**src/rtl/pc_call_stack_unit_pkg.sv**
```systemverilog
// Shared definitions for the program counter / call stack unit: command
// encoding in priority order and the stack-pointer width helper.
package pc_call_stack_unit_pkg;

  // Command codes, listed highest priority first. Reset sits above all of
  // these and is handled directly by the registers.
  localparam logic [2:0] CMD_LOAD   = 3'd0;
  localparam logic [2:0] CMD_CALL   = 3'd1;
  localparam logic [2:0] CMD_RET    = 3'd2;
  localparam logic [2:0] CMD_BRANCH = 3'd3;
  localparam logic [2:0] CMD_INC    = 3'd4;
  localparam logic [2:0] CMD_NONE   = 3'd7;

  // The stack pointer counts valid entries 0..depth, so it needs depth+1 codes.
  function automatic int sp_width(input int depth);
    return $clog2(depth + 1);
  endfunction

  // The storage array index only has to reach depth-1.
  function automatic int idx_width(input int depth);
    return (depth > 1) ? $clog2(depth) : 1;
  endfunction

  // Picks one command from the raw strobes by fixed priority.
  function automatic logic [2:0] decode_cmd(input logic load,
                                            input logic call,
                                            input logic ret,
                                            input logic branch,
                                            input logic inc);
    logic [2:0] cmd;
    cmd = CMD_NONE;
    if (load)        cmd = CMD_LOAD;
    else if (call)   cmd = CMD_CALL;
    else if (ret)    cmd = CMD_RET;
    else if (branch) cmd = CMD_BRANCH;
    else if (inc)    cmd = CMD_INC;
    return cmd;
  endfunction

endpackage

```
**src/rtl/pc_call_stack_unit_ret_addr_stack.sv**
```systemverilog
// Return-address LIFO. Push is ignored when full, pop is ignored when empty;
// top is the most recently pushed entry and is only meaningful when not empty.
module ret_addr_stack
  import pc_call_stack_unit_pkg::*;
#(
  parameter int WIDTH = 12,
  parameter int DEPTH = 4
) (
  input  logic                        clk,
  input  logic                        reset,
  input  logic                        push,
  input  logic                        pop,
  input  logic [WIDTH-1:0]            push_data,
  output logic [WIDTH-1:0]            top,
  output logic [sp_width(DEPTH)-1:0]  sp,
  output logic                        full,
  output logic                        empty
);

  localparam int SPW = sp_width(DEPTH);
  localparam int AW  = idx_width(DEPTH);
  localparam logic [SPW-1:0] SP_MAX = SPW'(DEPTH);

  logic [WIDTH-1:0] mem [DEPTH];
  logic [SPW-1:0]   sp_q;
  logic [SPW-1:0]   sp_m1;
  logic             do_push;
  logic             do_pop;

  assign full    = (sp_q == SP_MAX);
  assign empty   = (sp_q == '0);
  assign do_push = push && !full;
  assign do_pop  = pop && !empty && !do_push;
  assign sp_m1   = sp_q - SPW'(1);
  assign sp      = sp_q;
  assign top     = mem[sp_m1[AW-1:0]];

  // Storage is deliberately left out of reset; only the pointer is cleared.
  always_ff @(posedge clk) begin
    if (!reset && do_push) begin
      mem[sp_q[AW-1:0]] <= push_data;
    end
  end

  always_ff @(posedge clk) begin
    if (reset) begin
      sp_q <= '0;
    end else if (do_push) begin
      sp_q <= sp_q + SPW'(1);
    end else if (do_pop) begin
      sp_q <= sp_m1;
    end
  end

endmodule

```
**src/rtl/pc_call_stack_unit.sv**
```systemverilog
// Program counter with load, increment, relative branch and call/return
// through a hardware return-address stack, plus sticky stack error flags.
module pc_call_stack_unit
  import pc_call_stack_unit_pkg::*;
#(
  parameter int                WIDTH     = 12,
  parameter int                DEPTH     = 4,
  parameter logic [WIDTH-1:0]  RESET_VEC = '0
) (
  input  logic                        clk,
  input  logic                        reset_pc,
  input  logic                        load_pc,
  input  logic                        increment_pc,
  input  logic                        branch_pc,
  input  logic                        call_pc,
  input  logic                        ret_pc,
  input  logic                        clr_err,
  input  logic [WIDTH-1:0]            DATA_pc,
  input  logic [WIDTH-1:0]            offset_pc,
  output logic [WIDTH-1:0]            op_of_pc,
  output logic [sp_width(DEPTH)-1:0]  sp,
  output logic                        stk_full,
  output logic                        stk_empty,
  output logic                        ovf_err,
  output logic                        unf_err
);

  // Command strobes are single-cycle and unacknowledged: a strobe high at a
  // rising edge is consumed at that edge, results appear one cycle later,
  // and there is no back-pressure (a refused call/return raises a flag).

  logic [WIDTH-1:0] pc_q;
  logic [WIDTH-1:0] pc_d;
  logic [WIDTH-1:0] pc_plus1;
  logic [WIDTH-1:0] stk_top;
  logic [2:0]       cmd;
  logic             push;
  logic             pop;
  logic             full;
  logic             empty;
  logic             ovf_q;
  logic             unf_q;
  logic             ovf_set;
  logic             unf_set;

  assign cmd      = decode_cmd(load_pc, call_pc, ret_pc, branch_pc, increment_pc);
  assign pc_plus1 = pc_q + WIDTH'(1);

  assign push    = (cmd == CMD_CALL) && !full;
  assign pop     = (cmd == CMD_RET) && !empty;
  assign ovf_set = (cmd == CMD_CALL) && full;
  assign unf_set = (cmd == CMD_RET) && empty;

  always_comb begin
    pc_d = pc_q;
    case (cmd)
      CMD_LOAD:   pc_d = DATA_pc;
      CMD_CALL:   pc_d = full ? pc_q : DATA_pc;
      CMD_RET:    pc_d = empty ? pc_q : stk_top;
      CMD_BRANCH: pc_d = pc_q + offset_pc;
      CMD_INC:    pc_d = pc_plus1;
      default:    pc_d = pc_q;
    endcase
  end

  ret_addr_stack #(
    .WIDTH (WIDTH),
    .DEPTH (DEPTH)
  ) u_ret_addr_stack (
    .clk       (clk),
    .reset     (reset_pc),
    .push      (push),
    .pop       (pop),
    .push_data (pc_plus1),
    .top       (stk_top),
    .sp        (sp),
    .full      (full),
    .empty     (empty)
  );

  always_ff @(posedge clk) begin
    if (reset_pc) begin
      pc_q <= RESET_VEC;
    end else begin
      pc_q <= pc_d;
    end
  end

  // clr_err runs alongside any command; a fresh error in the same cycle wins.
  always_ff @(posedge clk) begin
    if (reset_pc) begin
      ovf_q <= 1'b0;
      unf_q <= 1'b0;
    end else begin
      ovf_q <= (ovf_q && !clr_err) || ovf_set;
      unf_q <= (unf_q && !clr_err) || unf_set;
    end
  end

  assign op_of_pc  = pc_q;
  assign stk_full  = full;
  assign stk_empty = empty;
  assign ovf_err   = ovf_q;
  assign unf_err   = unf_q;

endmodule
```
**config.mk**
```make
export PLATFORM = ihp-sg13g2
export DESIGN_NAME = pc_call_stack_unit
export DESIGN_NICKNAME = d
export VERILOG_FILES = /design/src/rtl/pc_call_stack_unit_pkg.sv /design/src/rtl/pc_call_stack_unit_ret_addr_stack.sv /design/src/rtl/pc_call_stack_unit.sv
export SDC_FILE = /design/constraint.sdc
export NUM_CORES = 1
export LEC_CHECK = 0
export ABC_AREA = 1
export BUFFER_PORTS_ARGS = -buffer_cell sg13g2_buf_2
export CORE_ASPECT_RATIO = 0.9
export CORE_MARGIN = 35
export CORE_UTILIZATION = 25
export CTS_CLUSTER_SIZE = 4
export DETAILED_ROUTE_END_ITERATION = 8
export PLACE_DENSITY_LB_ADDON = 0.25
export SLEW_MARGIN = 0
export SYNTH_ARGS = -nofsm -noshare
export SYNTH_HDL_FRONTEND = slang
export SYNTH_SLANG_ARGS = --single-unit
```
**constraint.sdc**
```tcl
create_clock -name clk -period 1.84 [get_ports clk]
set_input_delay 0.46 -clock clk [delete_from_list [all_inputs] [get_ports clk]]
set_output_delay 0.46 -clock clk [all_outputs]
set_load 0.02 [all_outputs]
```
# --- Yosys cells after proc, flatten, opt, wreduce, memory -nomap -nowiden ---
# Memory sizes are Yosys's and may differ from the RTL's.
# Index checks and enable logic that the tools add are counted.
op_classes:
  n_reduce_logical: 22
  addsub: 4
  eq_ne: 7
  mux: 12
ops:
  columns: ["op", "count"]
  rows:
  - ["12-bit case mux with 5 select lines", 1]
  - ["12-bit two-way mux", 2]
  - ["3-bit two-way mux", 6]
  - ["12-bit by 1-bit adder with 12-bit output, second input constant", 1]
  - ["12-bit adder", 1]
  - ["1-bit logical AND", 10]
  - ["3-bit by 2-bit == test with 1-bit output, second input constant", 2]
  - ["3-bit == test, second input constant", 2]
  - ["3-bit logical NOT", 2]
  - ["1-bit logical NOT", 5]
  - ["5-bit nonzero test", 1]
  - ["2-bit != test, second input constant", 2]
  - ["3-bit by 1-bit adder with 3-bit output, second input constant", 1]
  - ["3-bit by 1-bit == test with 1-bit output, second input constant", 1]
  - ["3-bit AND reduction", 1]
  - ["3-bit by 1-bit subtractor with 3-bit output, second input constant", 1]
  - ["1-bit logical OR", 2]
  - ["1-bit two-way mux", 2]
  - ["2-bit two-way mux", 1]
  - ["2-bit nonzero test", 1]
totals:
  out_inout_bits: 19
  in_bits: 32
  reg_bits: 17
  ram_bits: 48
  n_memories: 1
mem_list:
  columns: ["name", "words", "width", "rd", "rd_ports_with_merged_regs", "wr", "line", "rtl"]
  rows:
  - ["u_ret_addr_stack.mem", 4, 12, 1, 0, 1, "pc_call_stack_unit_ret_addr_stack.sv:24", "logic [WIDTH-1:0] mem [DEPTH];"]

# --- Logic depth before layout (Yosys ltp) ---
# Gate-level depths: netlist of the first run.
depth:
  depth_word: 12
  ltp_mapped: 17

# --- Modules after synthesis ---
# From an unflattened synthesis of the first run, not the netlist that was laid out.
unflattened:
  cells_unflattened: 501
  area_unflattened_um2: 6979.1
modules_own_cells:
  columns: ["module", "n_inst", "area_per_inst_um2", "cells_each"]
  rows:
  - ["ret_addr_stack", 1, 4331.9, 277]
  - ["pc_call_stack_unit", 1, 2647.2, 224]

# --- Least setup slack after synthesis of the first run ---
# No wires, ideal clock.
synth_path:
  path_type: "input -> register"
  startpoint: "input port offset_pc[0]"
  endpoint: "register pc_q[11], in the netlist op_of_pc[11]"
  n_path_buf: 0
  setup_slack_ns: 0.214
  required_time_ns: 1.716
  stages: 16
  setup_time_ns: 0.124
  t_arrival_ns: 1.502
  path_cell_list: "nand2_2 > o21ai_1 > nand2_2 > nand2_2 > nand2_2 > nand3_1 > nand3_1 > nand2_2 > nand3_1 > nand2_2 > nand3_1 > nand2_2 > nand2_2 > nand2_2 > nand3_1 > a21oi_1"
synth_between:
  elab_chain_len: 2
synth_rtl:
  columns: ["element", "line", "rtl"]
  rows:
  - ["start, declared", "pc_call_stack_unit.sv:19", "input logic [WIDTH-1:0] offset_pc,"]
  - ["12-bit adder", "pc_call_stack_unit.sv:60", "CMD_BRANCH: pc_d = pc_q + offset_pc;"]
  - ["12-bit case mux with 5 select lines", "pc_call_stack_unit.sv:56", "case (cmd)"]
  - ["end signal, assigned", "pc_call_stack_unit.sv:85", "pc_q <= pc_d;"]
  - ["end, declared", "pc_call_stack_unit.sv:32", "logic [WIDTH-1:0] pc_q;"]
# Every way passes these cells.
# A chain may end at the register's enable or synchronous reset.

# --- Worst setup path in the final report of the first run ---
layout_path:
  startpoint: "register pc_q[0], in the netlist op_of_pc[0]"
  endpoint: "register pc_q[11], in the netlist op_of_pc[11]"
layout_between:
  elab_chain_len: 2
  elab_cells_between_ends: 3
  cone_classes: "add/sub (2); mux (1)"
layout_rtl:
  columns: ["element", "line"]
  rows:
  - ["12-bit by 1-bit adder with 12-bit output / 12-bit adder (equally long branches)", "pc_call_stack_unit.sv:47, pc_call_stack_unit.sv:60"]
  - ["12-bit case mux with 5 select lines *", "pc_call_stack_unit.sv:56"]
# Mark *: on every way between the ends. The rest lies on a longest branch, timed or not.

==> metrics.cfg, run 1 <==
[detailed_routing]
ant_nets=0
detailedRoute.firstIterationViolations=104
routed_wl_mm=15.62
avgRoutedWirePerCell_um=25.31
drc=0
firstDrtPassIters=4
num_vias=3385
vias_per_cell=5.486

[global_routing]
gr-total-overflow=0
antenna_found_initial=0
grt_pass1_vias=3524
grt_max_degree=17
grt_pass1_wl_mm=23.83
grt.total_usage=0.03907

[sta]
whs_ps=289.6
drv_fanout=1
maxSlewViolCount=0
skew_ps=6.207
hold_viol_final=0
fin_crit_sh=0.9459
relSlewSlack=0.8872
post-route-min-period_ps=1740
fmax_ghz=0.5746
rsz0062_at_grt=yes
tightest_slew_ps=282.7
finalSetupViolations=0

[placement]
dpl.hpwl_mm=12.53
gp_congestion=0.5215
io_buffers=50
placed_cell_area_mm2=0.007735

[pwr]
switching_share=0.2059
switching_power_mw=1.029
internal-power_mw=3.965
p_comb_frac=0.122
power_frac_seq=0.503
leakage_nw=1127
clockPowerShare=0.376
peakVddDrop_mv=8.699
power.density_mw_per_mm2=579.5

[logic_synthesis]
ys_warn_count=1
synthTopCellsByArea=dfrbpq_1 (48%), a21oi_1 (6.4%), nand2_1 (5.4%), nor2_1 (5.2%), a22oi_1 (4.1%)
synth.most_common_cell=dfrbpq_1
yosysSeqAreaShare=0.4759
synth_top_area_cell=dfrbpq_1
avgSynthCellArea_um2=15.10
synth_cell_types=30
syn_inst=443
synth_top_area_frac=0.4759
ys.flop_type=dfrbpq_1
synth_seq_cells=65
netlist_area_mm2=0.006692
netlist_top_cells_count=dfrbpq_1 (65), nand2_1 (50), nor2_1 (48), a21oi_1 (47), inv_1 (41)

[die]
die_h_um=225.2
ioPinCount=51
core-area_mm2=0.02605
die_w_um=242.5
row_count=40
taps=0
die_area_mm2=0.05460
start_util=0.2568

[finish]
synthToLayoutAreaGrowth_pct=28.82
drive_above_1_share=0.1669
nets=636
fillers=1748
diodes=0
final_cell_area_mm2=0.008620
ff_latch_area_mm2=0.003188
multi_input_area_mm2=0.003041

[worst_setup_path]
critPathBufInv=4
critPathLaunchType=register
arrival_ps=1910
crit_path_end_kind=register
rrSetupSlack_ps=100
worstPathMaxFanout=2
crit_type=reg2reg
worstPathRequired_ps=2010
crit_path_cell_trace=nand2_2 > nor2_2 > inv_2 > nor3_2 > inv_2 > nor2_2 > inv_2 > nor2_2 > inv_2 > nor2_2 > nand2_2 > nor2_2 > nand2_2 > xnor2_1 > a221oi_1 > a21oi_1
cp_common_cell=nor2_2
critical_path.top_delay_family=simple AND/OR/NAND/NOR gates
crit_path_top_delay_cell=a221oi_1
cpPeakStageDelay_ps=260

[clock_tree]
cts_hold_buf=0
clkTransAtPathRegs_ps=30
cts_max_path_buffers=2
h-tree-depth=4
clock_latency_ps=300
numCtsBuffers=17
cts_tree=built
cts.sinks=65
cts-root-buf=buf_8

[outcome]
failed_checks=max-fanout violations
outcome=finished, violations left

[worst_hold_path]
hold_path.class=reg2reg

[job]
max_cap_viol_count=0

through the flow:
stage          worst slack (ps)  total power, mW  TNS [ps]  utilization  instances
6_report                  99.62            4.995         0       0.3309        617
5_1_grt                  -115.4            5.210    -128.3       0.3309        617
2_1_floorplan             214.1            2.918         0            -        507
3_3_place_gp              13.99            3.114         0       0.2969        578
4_1_cts                   22.10            5.034         0       0.3288        610
3_5_place_dp             -25.39            3.129    -25.39       0.2969        578
worst register-to-register path, stage delays in order (launching register included):
cell and delay [ps]:
dfrbpq_2 190, nand2_2 70, nor2_2 90, inv_2 40, nor3_2 130, inv_2 50, nor2_2 80, inv_2 40
nor2_2 80, inv_2 40, nor2_2 70, nand2_2 60, nor2_2 90, nand2_2 60, xnor2_1 160, a221oi_1 260
a21oi_1 110
worst paths after layout:
path / to / cells past startpoint / from
max reg2reg: op_of_pc[11]$_SDFFE_PP0P_ / 16 / op_of_pc[0]$_SDFFE_PP0P_
max: op_of_pc[11]$_SDFFE_PP0P_ / 16 / op_of_pc[0]$_SDFFE_PP0P_
min reg2reg: u_ret_addr_stack.mem[0][8]$_DFFE_PP_ / 2 / u_ret_addr_stack.mem[0][8]$_DFFE_PP_
min: u_ret_addr_stack.mem[0][8]$_DFFE_PP_ / 2 / u_ret_addr_stack.mem[0][8]$_DFFE_PP_
final cells by class:
type | count | area share
clock buffer | 17 | 0.08693
clock inverter | 15 | 0.009472
inverter | 45 | 0.02926
multi-input combinational | 311 | 0.3528
sequential | 65 | 0.3698
tie | 65 | 0.05473
timing repair buffer | 99 | 0.09703
placed cells by master, fill, tap and decap left out, types with 25 or more instances in the layout:
cell type,count
nor2_1,48
tiehi,65
buf_1,40
buf_2,57
inv_1,56
a22oi_1,25
dfrbpq_1,63
a21oi_1,47
o21ai_1,27
nand2_1,50
layer usage:
metal	up-vias	global-route usage	wire length, um
Metal1	1822	-	-
Metal2	1524	0.08400	7659
Metal3	39	0.07299	7755
Metal4	0	0	202
Metal5	-	0	0
power by group through the flow:
stage	clock [mW]	sequential, mW	combinational [mW]
3_3_place_gp	0	2.52	0.596
2_1_floorplan	0	2.51	0.411
3_5_place_dp	0	2.53	0.604
4_1_cts	1.91	2.51	0.610
6_report	1.88	2.51	0.608
5_1_grt	1.98	2.54	0.690
repair_timing:
action	in CTS	in global routing
endpoints found under the setup margin	0	2
setup buffers	0	7
resized for setup	0	2
state kept, by name, summed over array words and instances, names as in the netlist:
name,cells
op_of_pc,12
ovf_err,1
u_ret_addr_stack.mem,48
u_ret_addr_stack.sp,3
unf_err,1
logic make-up after synthesis:
logic type | share of synthesized area
compound gates | 0.1645
xor+xnor | 0.03471
buf+inv | 0.06861
other cells | 0.001085
flops | 0.4759
simple gates | 0.2226
mux | 0.03254
Power figures use the tool's default switching activity.
==> run 2: changes to the inputs <==
CAP_MARGIN = 10   (was default)
PLACE_DENSITY_LB_ADDON = default   (was 0.25)
==> run 2 against run 1 <==
Effect of this change:
- fmax up 4.7%
- via count down 0.68%
- largest cell class unchanged
- clock-buffer cell count unchanged
- the run still ends with max-fanout violations unresolved
- final area up 0.36%
- highest routed layer unchanged
==> metrics.cfg, run 2 (synthesized netlist as in run 1, its figures left out) <==
[outcome]
outcome=finished, violations left
failed_checks=max-fanout violations

[worst_setup_path]
crit_type=reg2reg
crit_path_end_kind=register
critPathBufInv=5  ; +1
regToRegEndpoint=op_of_pc[11]$_SDFFE_PP0P_
cpPeakStageDelay_ps=210  ; -50 ps
worstPathMaxFanout=2  ; unchanged
critPathLaunchType=register
crit_path_top_delay_cell=a221oi_1
critical_path.top_delay_family=simple AND/OR/NAND/NOR gates
crit_path_cell_trace=nand2_2 > nor2_2 > inv_2 > nor3_2 > inv_2 > nor2_2 > inv_2 > nor2_2 > inv_2 > nor2_2 > nand2_2 > nor2_2 > nand2_2 > xnor2_1 > a221oi_1 > buf_2 > a21oi_1
cp_common_cell=nor2_2
arrival_ps=1840  ; -70 ps
r2r_cells=17  ; +1
worstPathRequired_ps=2020  ; about the same
rrSetupSlack_ps=180  ; +80 ps
r2r-start=op_of_pc[1]$_SDFFE_PP0P_

[global_routing]
grt_max_degree=17  ; unchanged
grt_pass1_vias=3562  ; +1.1%
antenna_found_initial=0  ; unchanged
gr-total-overflow=0  ; unchanged
grt_pass1_wl_mm=23.34  ; -2.1%
grt.total_usage=0.03776  ; -0.001311

[detailed_routing]
avgRoutedWirePerCell_um=23.97  ; -5.3%
num_vias=3362  ; -0.68%
routed_wl_mm=14.84  ; -5.0%
ant_nets=0  ; unchanged
firstDrtPassIters=4  ; unchanged
drc=0  ; unchanged
detailedRoute.firstIterationViolations=117  ; +13%
vias_per_cell=5.431  ; -1.0%

[finish]
drive_above_1_share=0.1729  ; +0.005923
final_common_cell=tiehi
synthToLayoutAreaGrowth_pct=29.28
stdcell_count=619  ; +0.32%
final_cell_mix=tiehi (65), dfrbpq_1 (63), buf_2 (61), inv_1 (56), nand2_1 (50)
nets=638  ; +0.31%
largest_reg_flops=48  ; unchanged
diodes=0  ; unchanged

[pwr]
switching_share=0.2027  ; -0.003227
clockPowerShare=0.374  ; -0.002
power.density_mw_per_mm2=575.7  ; -0.66%
p_comb_frac=0.122  ; about the same
leakage_nw=1134  ; +0.65%
switching_power_mw=1.010  ; -1.9%
internal-power_mw=3.969  ; +0.10%
power_frac_seq=0.504  ; about the same
peakVddDrop_mv=20.84  ; +140%

[clock_tree]
numCtsBuffers=17  ; unchanged
cts_max_path_buffers=2  ; unchanged
cts_tree=built
cts.sinks=65  ; unchanged
h-tree-depth=4  ; unchanged
clock_latency_ps=300  ; about the same
cts_hold_buf=0  ; unchanged
clkTransAtPathRegs_ps=30  ; about the same
cts-root-buf=buf_8

[worst_hold_path]
whs_endpoint=u_ret_addr_stack.mem[0][6]$_DFFE_PP_
holdPathStages=2  ; unchanged
holdCritStartpoint=u_ret_addr_stack.mem[0][6]$_DFFE_PP_
hold_path.class=reg2reg

[placement]
gp_congestion=0.5075  ; -2.7%
dpl.hpwl_mm=12.16  ; -2.9%
io_buffers=50  ; unchanged
placed_cells=586  ; +1.4%

[sta]
tightest_slew_ps=239.4  ; -43.36 ps
post-route-min-period_ps=1662  ; -78.46 ps
skew_ps=3.271  ; -2.937 ps
fin_crit_sh=0.9032  ; -0.04264
hold_viol_final=0  ; unchanged
rsz0062_at_grt=yes
drv_fanout=1  ; unchanged
fmax_ghz=0.6017  ; +4.7%
relSlewSlack=0.9045  ; +0.01730
whs_ps=293.3  ; +3.764 ps
finalSetupViolations=0  ; unchanged
maxSlewViolCount=0  ; unchanged

[die]
row_count=40  ; unchanged
taps=0  ; unchanged
core-area_mm2=0.02605  ; unchanged
ioPinCount=51  ; unchanged
die_w_um=242.5  ; unchanged
die_area_mm2=0.05460  ; unchanged
start_util=0.2568  ; unchanged
die_h_um=225.2  ; unchanged

[job]
max_cap_viol_count=0  ; unchanged

run 2: cell count changes in the layout (fill, tap and decap cells not counted):
cell,previous run,this run
buf_4,2,1
buf_1,40,38
buf_8,1,2
buf_2,57,61
run 2: worst reg2reg max path: stages (launching register included):
cell and delay, ps:
dfrbpq_2 190, nand2_2 70, nor2_2 90, inv_2 50, nor3_2 100, inv_2 50
nor2_2 60, inv_2 40, nor2_2 60, inv_2 30, nor2_2 60, nand2_2 60
nor2_2 70, nand2_2 50, xnor2_1 180, a221oi_1 210, buf_2 130, a21oi_1 60
run 2: worst max path at each step:
stage	end	slack, ps	cells past startpoint	start
floorplan	op_of_pc[11]$_SDFFE_PP0P_	210	16	offset_pc[0]
global placement	op_of_pc[11]$_SDFFE_PP0P_	10	17	offset_pc[0]
detailed placement	op_of_pc[11]$_SDFFE_PP0P_	-30	17	offset_pc[0]
CTS	op_of_pc[11]$_SDFFE_PP0P_	130	17	op_of_pc[1]$_SDFFE_PP0P_
global route	op_of_pc[11]$_SDFFE_PP0P_	-8	17	op_of_pc[1]$_SDFFE_PP0P_
finish	op_of_pc[11]$_SDFFE_PP0P_	180	17	op_of_pc[1]$_SDFFE_PP0P_
run 2: repair_timing:
action / CTS / global route
setup endpoints to repair: 0 / 2
setup buffers: 0 / 1
resized for setup: 0 / 3
run 2: through the flow:
step	area (um^2)	TNS [ps]	util	setup slack (ps)	total power, mW
finish	8651	0	0.3320	178.1	4.980
global route	8651	-7.721	0.3320	-7.721	5.190
CTS	8638	0	0.3315	127.2	5.006
detailed placement	7807	-34.34	0.2997	-34.34	3.129
global placement	7807	0	0.2997	12.59	3.112
floorplan	7156	0	-	214.1	2.918
run 2: routing by layer:
metal	part of all wire	GRT usage	vias to the layer above	wire length, um
Metal5	0	0	-	0
Metal4	0.014	0	0	206
Metal3	0.51	0.07073	39	7507
Metal2	0.48	0.08095	1496	7121
Metal1	-	-	1827	-
run 2: cell type report:
class | count | area, um^2
multi-input combinational | 311 | 3041
sequential | 65 | 3188
timing repair buffer | 101 | 867.3
fill | 1704 | 17400
clock inverter | 15 | 81.65
tie | 65 | 471.7
inverter | 45 | 252.2
clock buffer | 17 | 749.3
run 2: power groups by stage:
stage | sequential (mW) | clock, mW | combinational (mW)
final | 2.51 | 1.86 | 0.607
after global routing | 2.54 | 1.96 | 0.689
after CTS | 2.51 | 1.89 | 0.606
after detailed placement | 2.53 | 0 | 0.602
after global placement | 2.52 | 0 | 0.591
after floorplan | 2.51 | 0 | 0.411
==> run 3: changes to the inputs <==
ABC_AREA = default   (was 1)
TNS_END_PERCENT = 100   (was default)
clock period = 1.4 ns   (was 1.84 ns; I/O delays follow)
==> run 3 against run 2 <==
Effect of this change:
- the run still ends with max-fanout violations unresolved
- clock skew up 6.8 ps
- hold slack lost 17 ps
- global-route usage increased by 0.23 points
- synthesized cell count is 8.8% higher
- worst setup slack got worse by 120 ps
- clock power rose by 32%
- sequential share of layout area down 5.0 points
- non-clock buffer count is 68 higher
- critical path type unchanged
- largest power group unchanged
==> metrics.cfg, run 3 <==
[outcome]
outcome=finished, violations left
failed_checks=max-fanout violations

[logic_synthesis]
ys.flop_type=dfrbpq_1
synth_compound_area_frac=0.1756  ; +0.01117
synthTopCellsByArea=dfrbpq_1 (42%), nor2_1 (6.7%), a21oi_1 (6.1%), mux4_1 (6.0%), o21ai_1 (4.7%)
synth_simple_gate_area_frac=0.2185  ; -0.004192
netlist_top_cells_count=nor2_1 (70), dfrbpq_1 (65), a21oi_1 (51), o21ai_1 (39), nand2_1 (37)
synth_top_area_frac=0.4213  ; -0.05463
synth_seq_cells=65  ; unchanged
muxShareOfSynthArea=0.07970  ; +0.04716
synth_cell_types=36  ; +20%
synth.most_common_cell=nor2_1
netlist_area_mm2=0.007559  ; +13%
avgSynthCellArea_um2=15.68  ; +3.8%
ys_warn_count=1  ; unchanged
syn_inst=482  ; +8.8%
yosysSeqAreaShare=0.4213  ; -0.05463
synth_xor_area_frac=0.04033  ; +0.005618
synth_top_area_cell=dfrbpq_1
synth_comb_area_leader=simple AND/OR/NAND/NOR gates

[clock_tree]
cts.sinks=65  ; unchanged
cts_hold_buf=0  ; unchanged
clkTransAtPathRegs_ps=30  ; about the same
numCtsBuffers=17  ; unchanged
cts_max_path_buffers=2  ; unchanged
cts-root-buf=buf_8
h-tree-depth=4  ; unchanged
clock_latency_ps=300  ; about the same
cts_tree=built

[finish]
nets=726  ; +14%
final_cell_area_mm2=0.01001  ; +16%
synthToLayoutAreaGrowth_pct=32.45
final_common_cell=buf_1
largest_reg_flops=48  ; unchanged
fillers=1903  ; +12%
diodes=0  ; unchanged
stdcell_count=707  ; +14%
drive_above_1_share=0.1598  ; -0.01303
final_cell_mix=buf_1 (90), nor2_1 (67), buf_2 (66), tiehi (65), dfrbpq_1 (61)

[sta]
fmax_ghz=0.7440  ; +24%
fin_crit_sh=0.9601  ; +0.05688
postLayoutSetupSlackWorst_ps=55.86  ; -122.2 ps
hold_viol_final=0  ; unchanged
relSlewSlack=0.8829  ; -0.02165
finalSetupViolations=0  ; unchanged
drv_fanout=1  ; unchanged
post-route-min-period_ps=1344  ; -317.8 ps
skew_ps=10.04  ; +6.773 ps
tightest_slew_ps=293.7  ; +54.28 ps
setup_tns_ps=0  ; unchanged
rsz0062_at_grt=yes
maxSlewViolCount=0  ; unchanged

[pwr]
peakVddDrop_mv=15.88  ; -24%
power.density_mw_per_mm2=649.9  ; +13%
leakage_nw=1244  ; +9.7%
total_power_mw=6.506  ; +31%

[detailed_routing]
firstDrtPassIters=4  ; unchanged
routed_wl_mm=17.78  ; +20%
num_vias=4026  ; +20%
drc=0  ; unchanged
vias_per_cell=5.694  ; +4.8%
detailedRoute.firstIterationViolations=131  ; +12%
avgRoutedWirePerCell_um=25.15  ; +5.0%
ant_nets=0  ; unchanged

[worst_setup_path]
critPathLaunchType=register
crit_type=reg2reg
worstPathMaxFanout=4  ; +2
crit_path_end_kind=register
arrival_ps=1500  ; -340 ps
rrSetupSlack_ps=60  ; -120 ps
worstPathRequired_ps=1560  ; -460 ps

[placement]
io_buffers=50  ; unchanged
dpl.hpwl_mm=14.39  ; +18%
placed_cells=671  ; +15%
placed_cell_area_mm2=0.009112  ; +17%
gp_congestion=0.4922  ; -3.0%
dp_slack_ps=-177.0  ; -142.7 ps

[die]
die_w_um=253.3  ; +4.5%
core-area_mm2=0.02903  ; +11%
ioPinCount=51  ; unchanged
taps=0  ; unchanged
die_h_um=235.0  ; +4.3%
die_area_mm2=0.05951  ; +9.0%
start_util=0.2603  ; +0.003518
row_count=42  ; +5.0%

[global_routing]
grt.total_usage=0.04011  ; +0.002349
grt_pass1_wl_mm=27.32  ; +17%
grt_max_degree=17  ; unchanged
gr-total-overflow=0  ; unchanged
antenna_found_initial=0  ; unchanged
grt_pass1_vias=4183  ; +17%

[worst_hold_path]
hold_path.class=in2reg

[job]
max_cap_viol_count=0  ; unchanged

-- run 3: cell count changes after synthesis, moves of 7 or more --
| cell | previous run | this run |
|---|---|---|
| and2_1 | 1 | 13 |
| inv_1 | 41 | 16 |
| mux4_1 | 0 | 12 |
| nor2_1 | 48 | 70 |
| o21ai_1 | 27 | 39 |
| nand2_1 | 50 | 37 |
| buf_1 | 14 | 28 |
| a22oi_1 | 25 | 17 |
| nor3_1 | 3 | 10 |
| nand2_2 | 12 | 0 |
| nor2b_1 | 10 | 2 |
| nand4_1 | 0 | 7 |
-- run 3: final timing paths --
check,from,end,cells past startpoint
setup / recovery,op_of_pc[1]$_SDFFE_PP0P_,op_of_pc[7]$_SDFFE_PP0P_,8
hold / removal,reset_pc,op_of_pc[11]$_SDFFE_PP0P_,2
setup reg to reg,op_of_pc[1]$_SDFFE_PP0P_,op_of_pc[7]$_SDFFE_PP0P_,8
hold reg to reg,u_ret_addr_stack.mem[3][11]$_DFFE_PP_,u_ret_addr_stack.mem[3][11]$_DFFE_PP_,2
-- run 3: area by class of cell --
type	count	area (um^2)	area share
multi-input cells	360	3917	0.3913
flip-flops and latches	65	3192	0.3188
repair buffers	169	1513	0.1511
clock buffers	17	749.3	0.07485
tie cells	65	471.7	0.04712
inverters	16	87.09	0.008699
clock inverters	15	81.65	0.008155
-- run 3: critical path: stages (launching register included) --
cell	delay, ps
dfrbpq_2	190
nor2_1	130
o21ai_1	100
buf_2	110
a21oi_2	100
o21ai_1	140
and2_2	140
a221oi_1	150
nand4_1	140
-- run 3: cells by family after synthesis --
logic type	Yosys count
flops	65
other cells	1
mux	20
simple gates	189
xor+xnor	21
buf+inv	56
compound gates	130
-- run 3: report_power, final --
group / internal (mW) / switching, mW / total [mW]
registers: 3.03 / 0.147 / 3.18
clock network: 1.74 / 0.718 / 2.46
logic: 0.406 / 0.460 / 0.866
-- run 3: timing repair --
action,in CTS,in global routing
endpoints found under the hold margin,0,0
gates resized for setup,1,9
cloned,0,0
pin swaps,0,16
setup buffers,0,4
setup endpoints to repair,1,17
-- run 3: metrics by stage --
stage | util | hold slack (ps)
6_report | 0.3448 | 276.3
5_1_grt | 0.3448 | 281.1
4_1_cts | 0.3425 | 272.5
3_5_place_dp | 0.3138 | 275.3
3_3_place_gp | 0.3138 | 270.4
2_1_floorplan | - | 262.3
-- run 3: routing by layer --
layer / track usage / wire length [um]
Metal5: 0 / 0
Metal4: 0.0002162 / 379
Metal3: 0.06588 / 7697
Metal2: 0.09774 / 9708
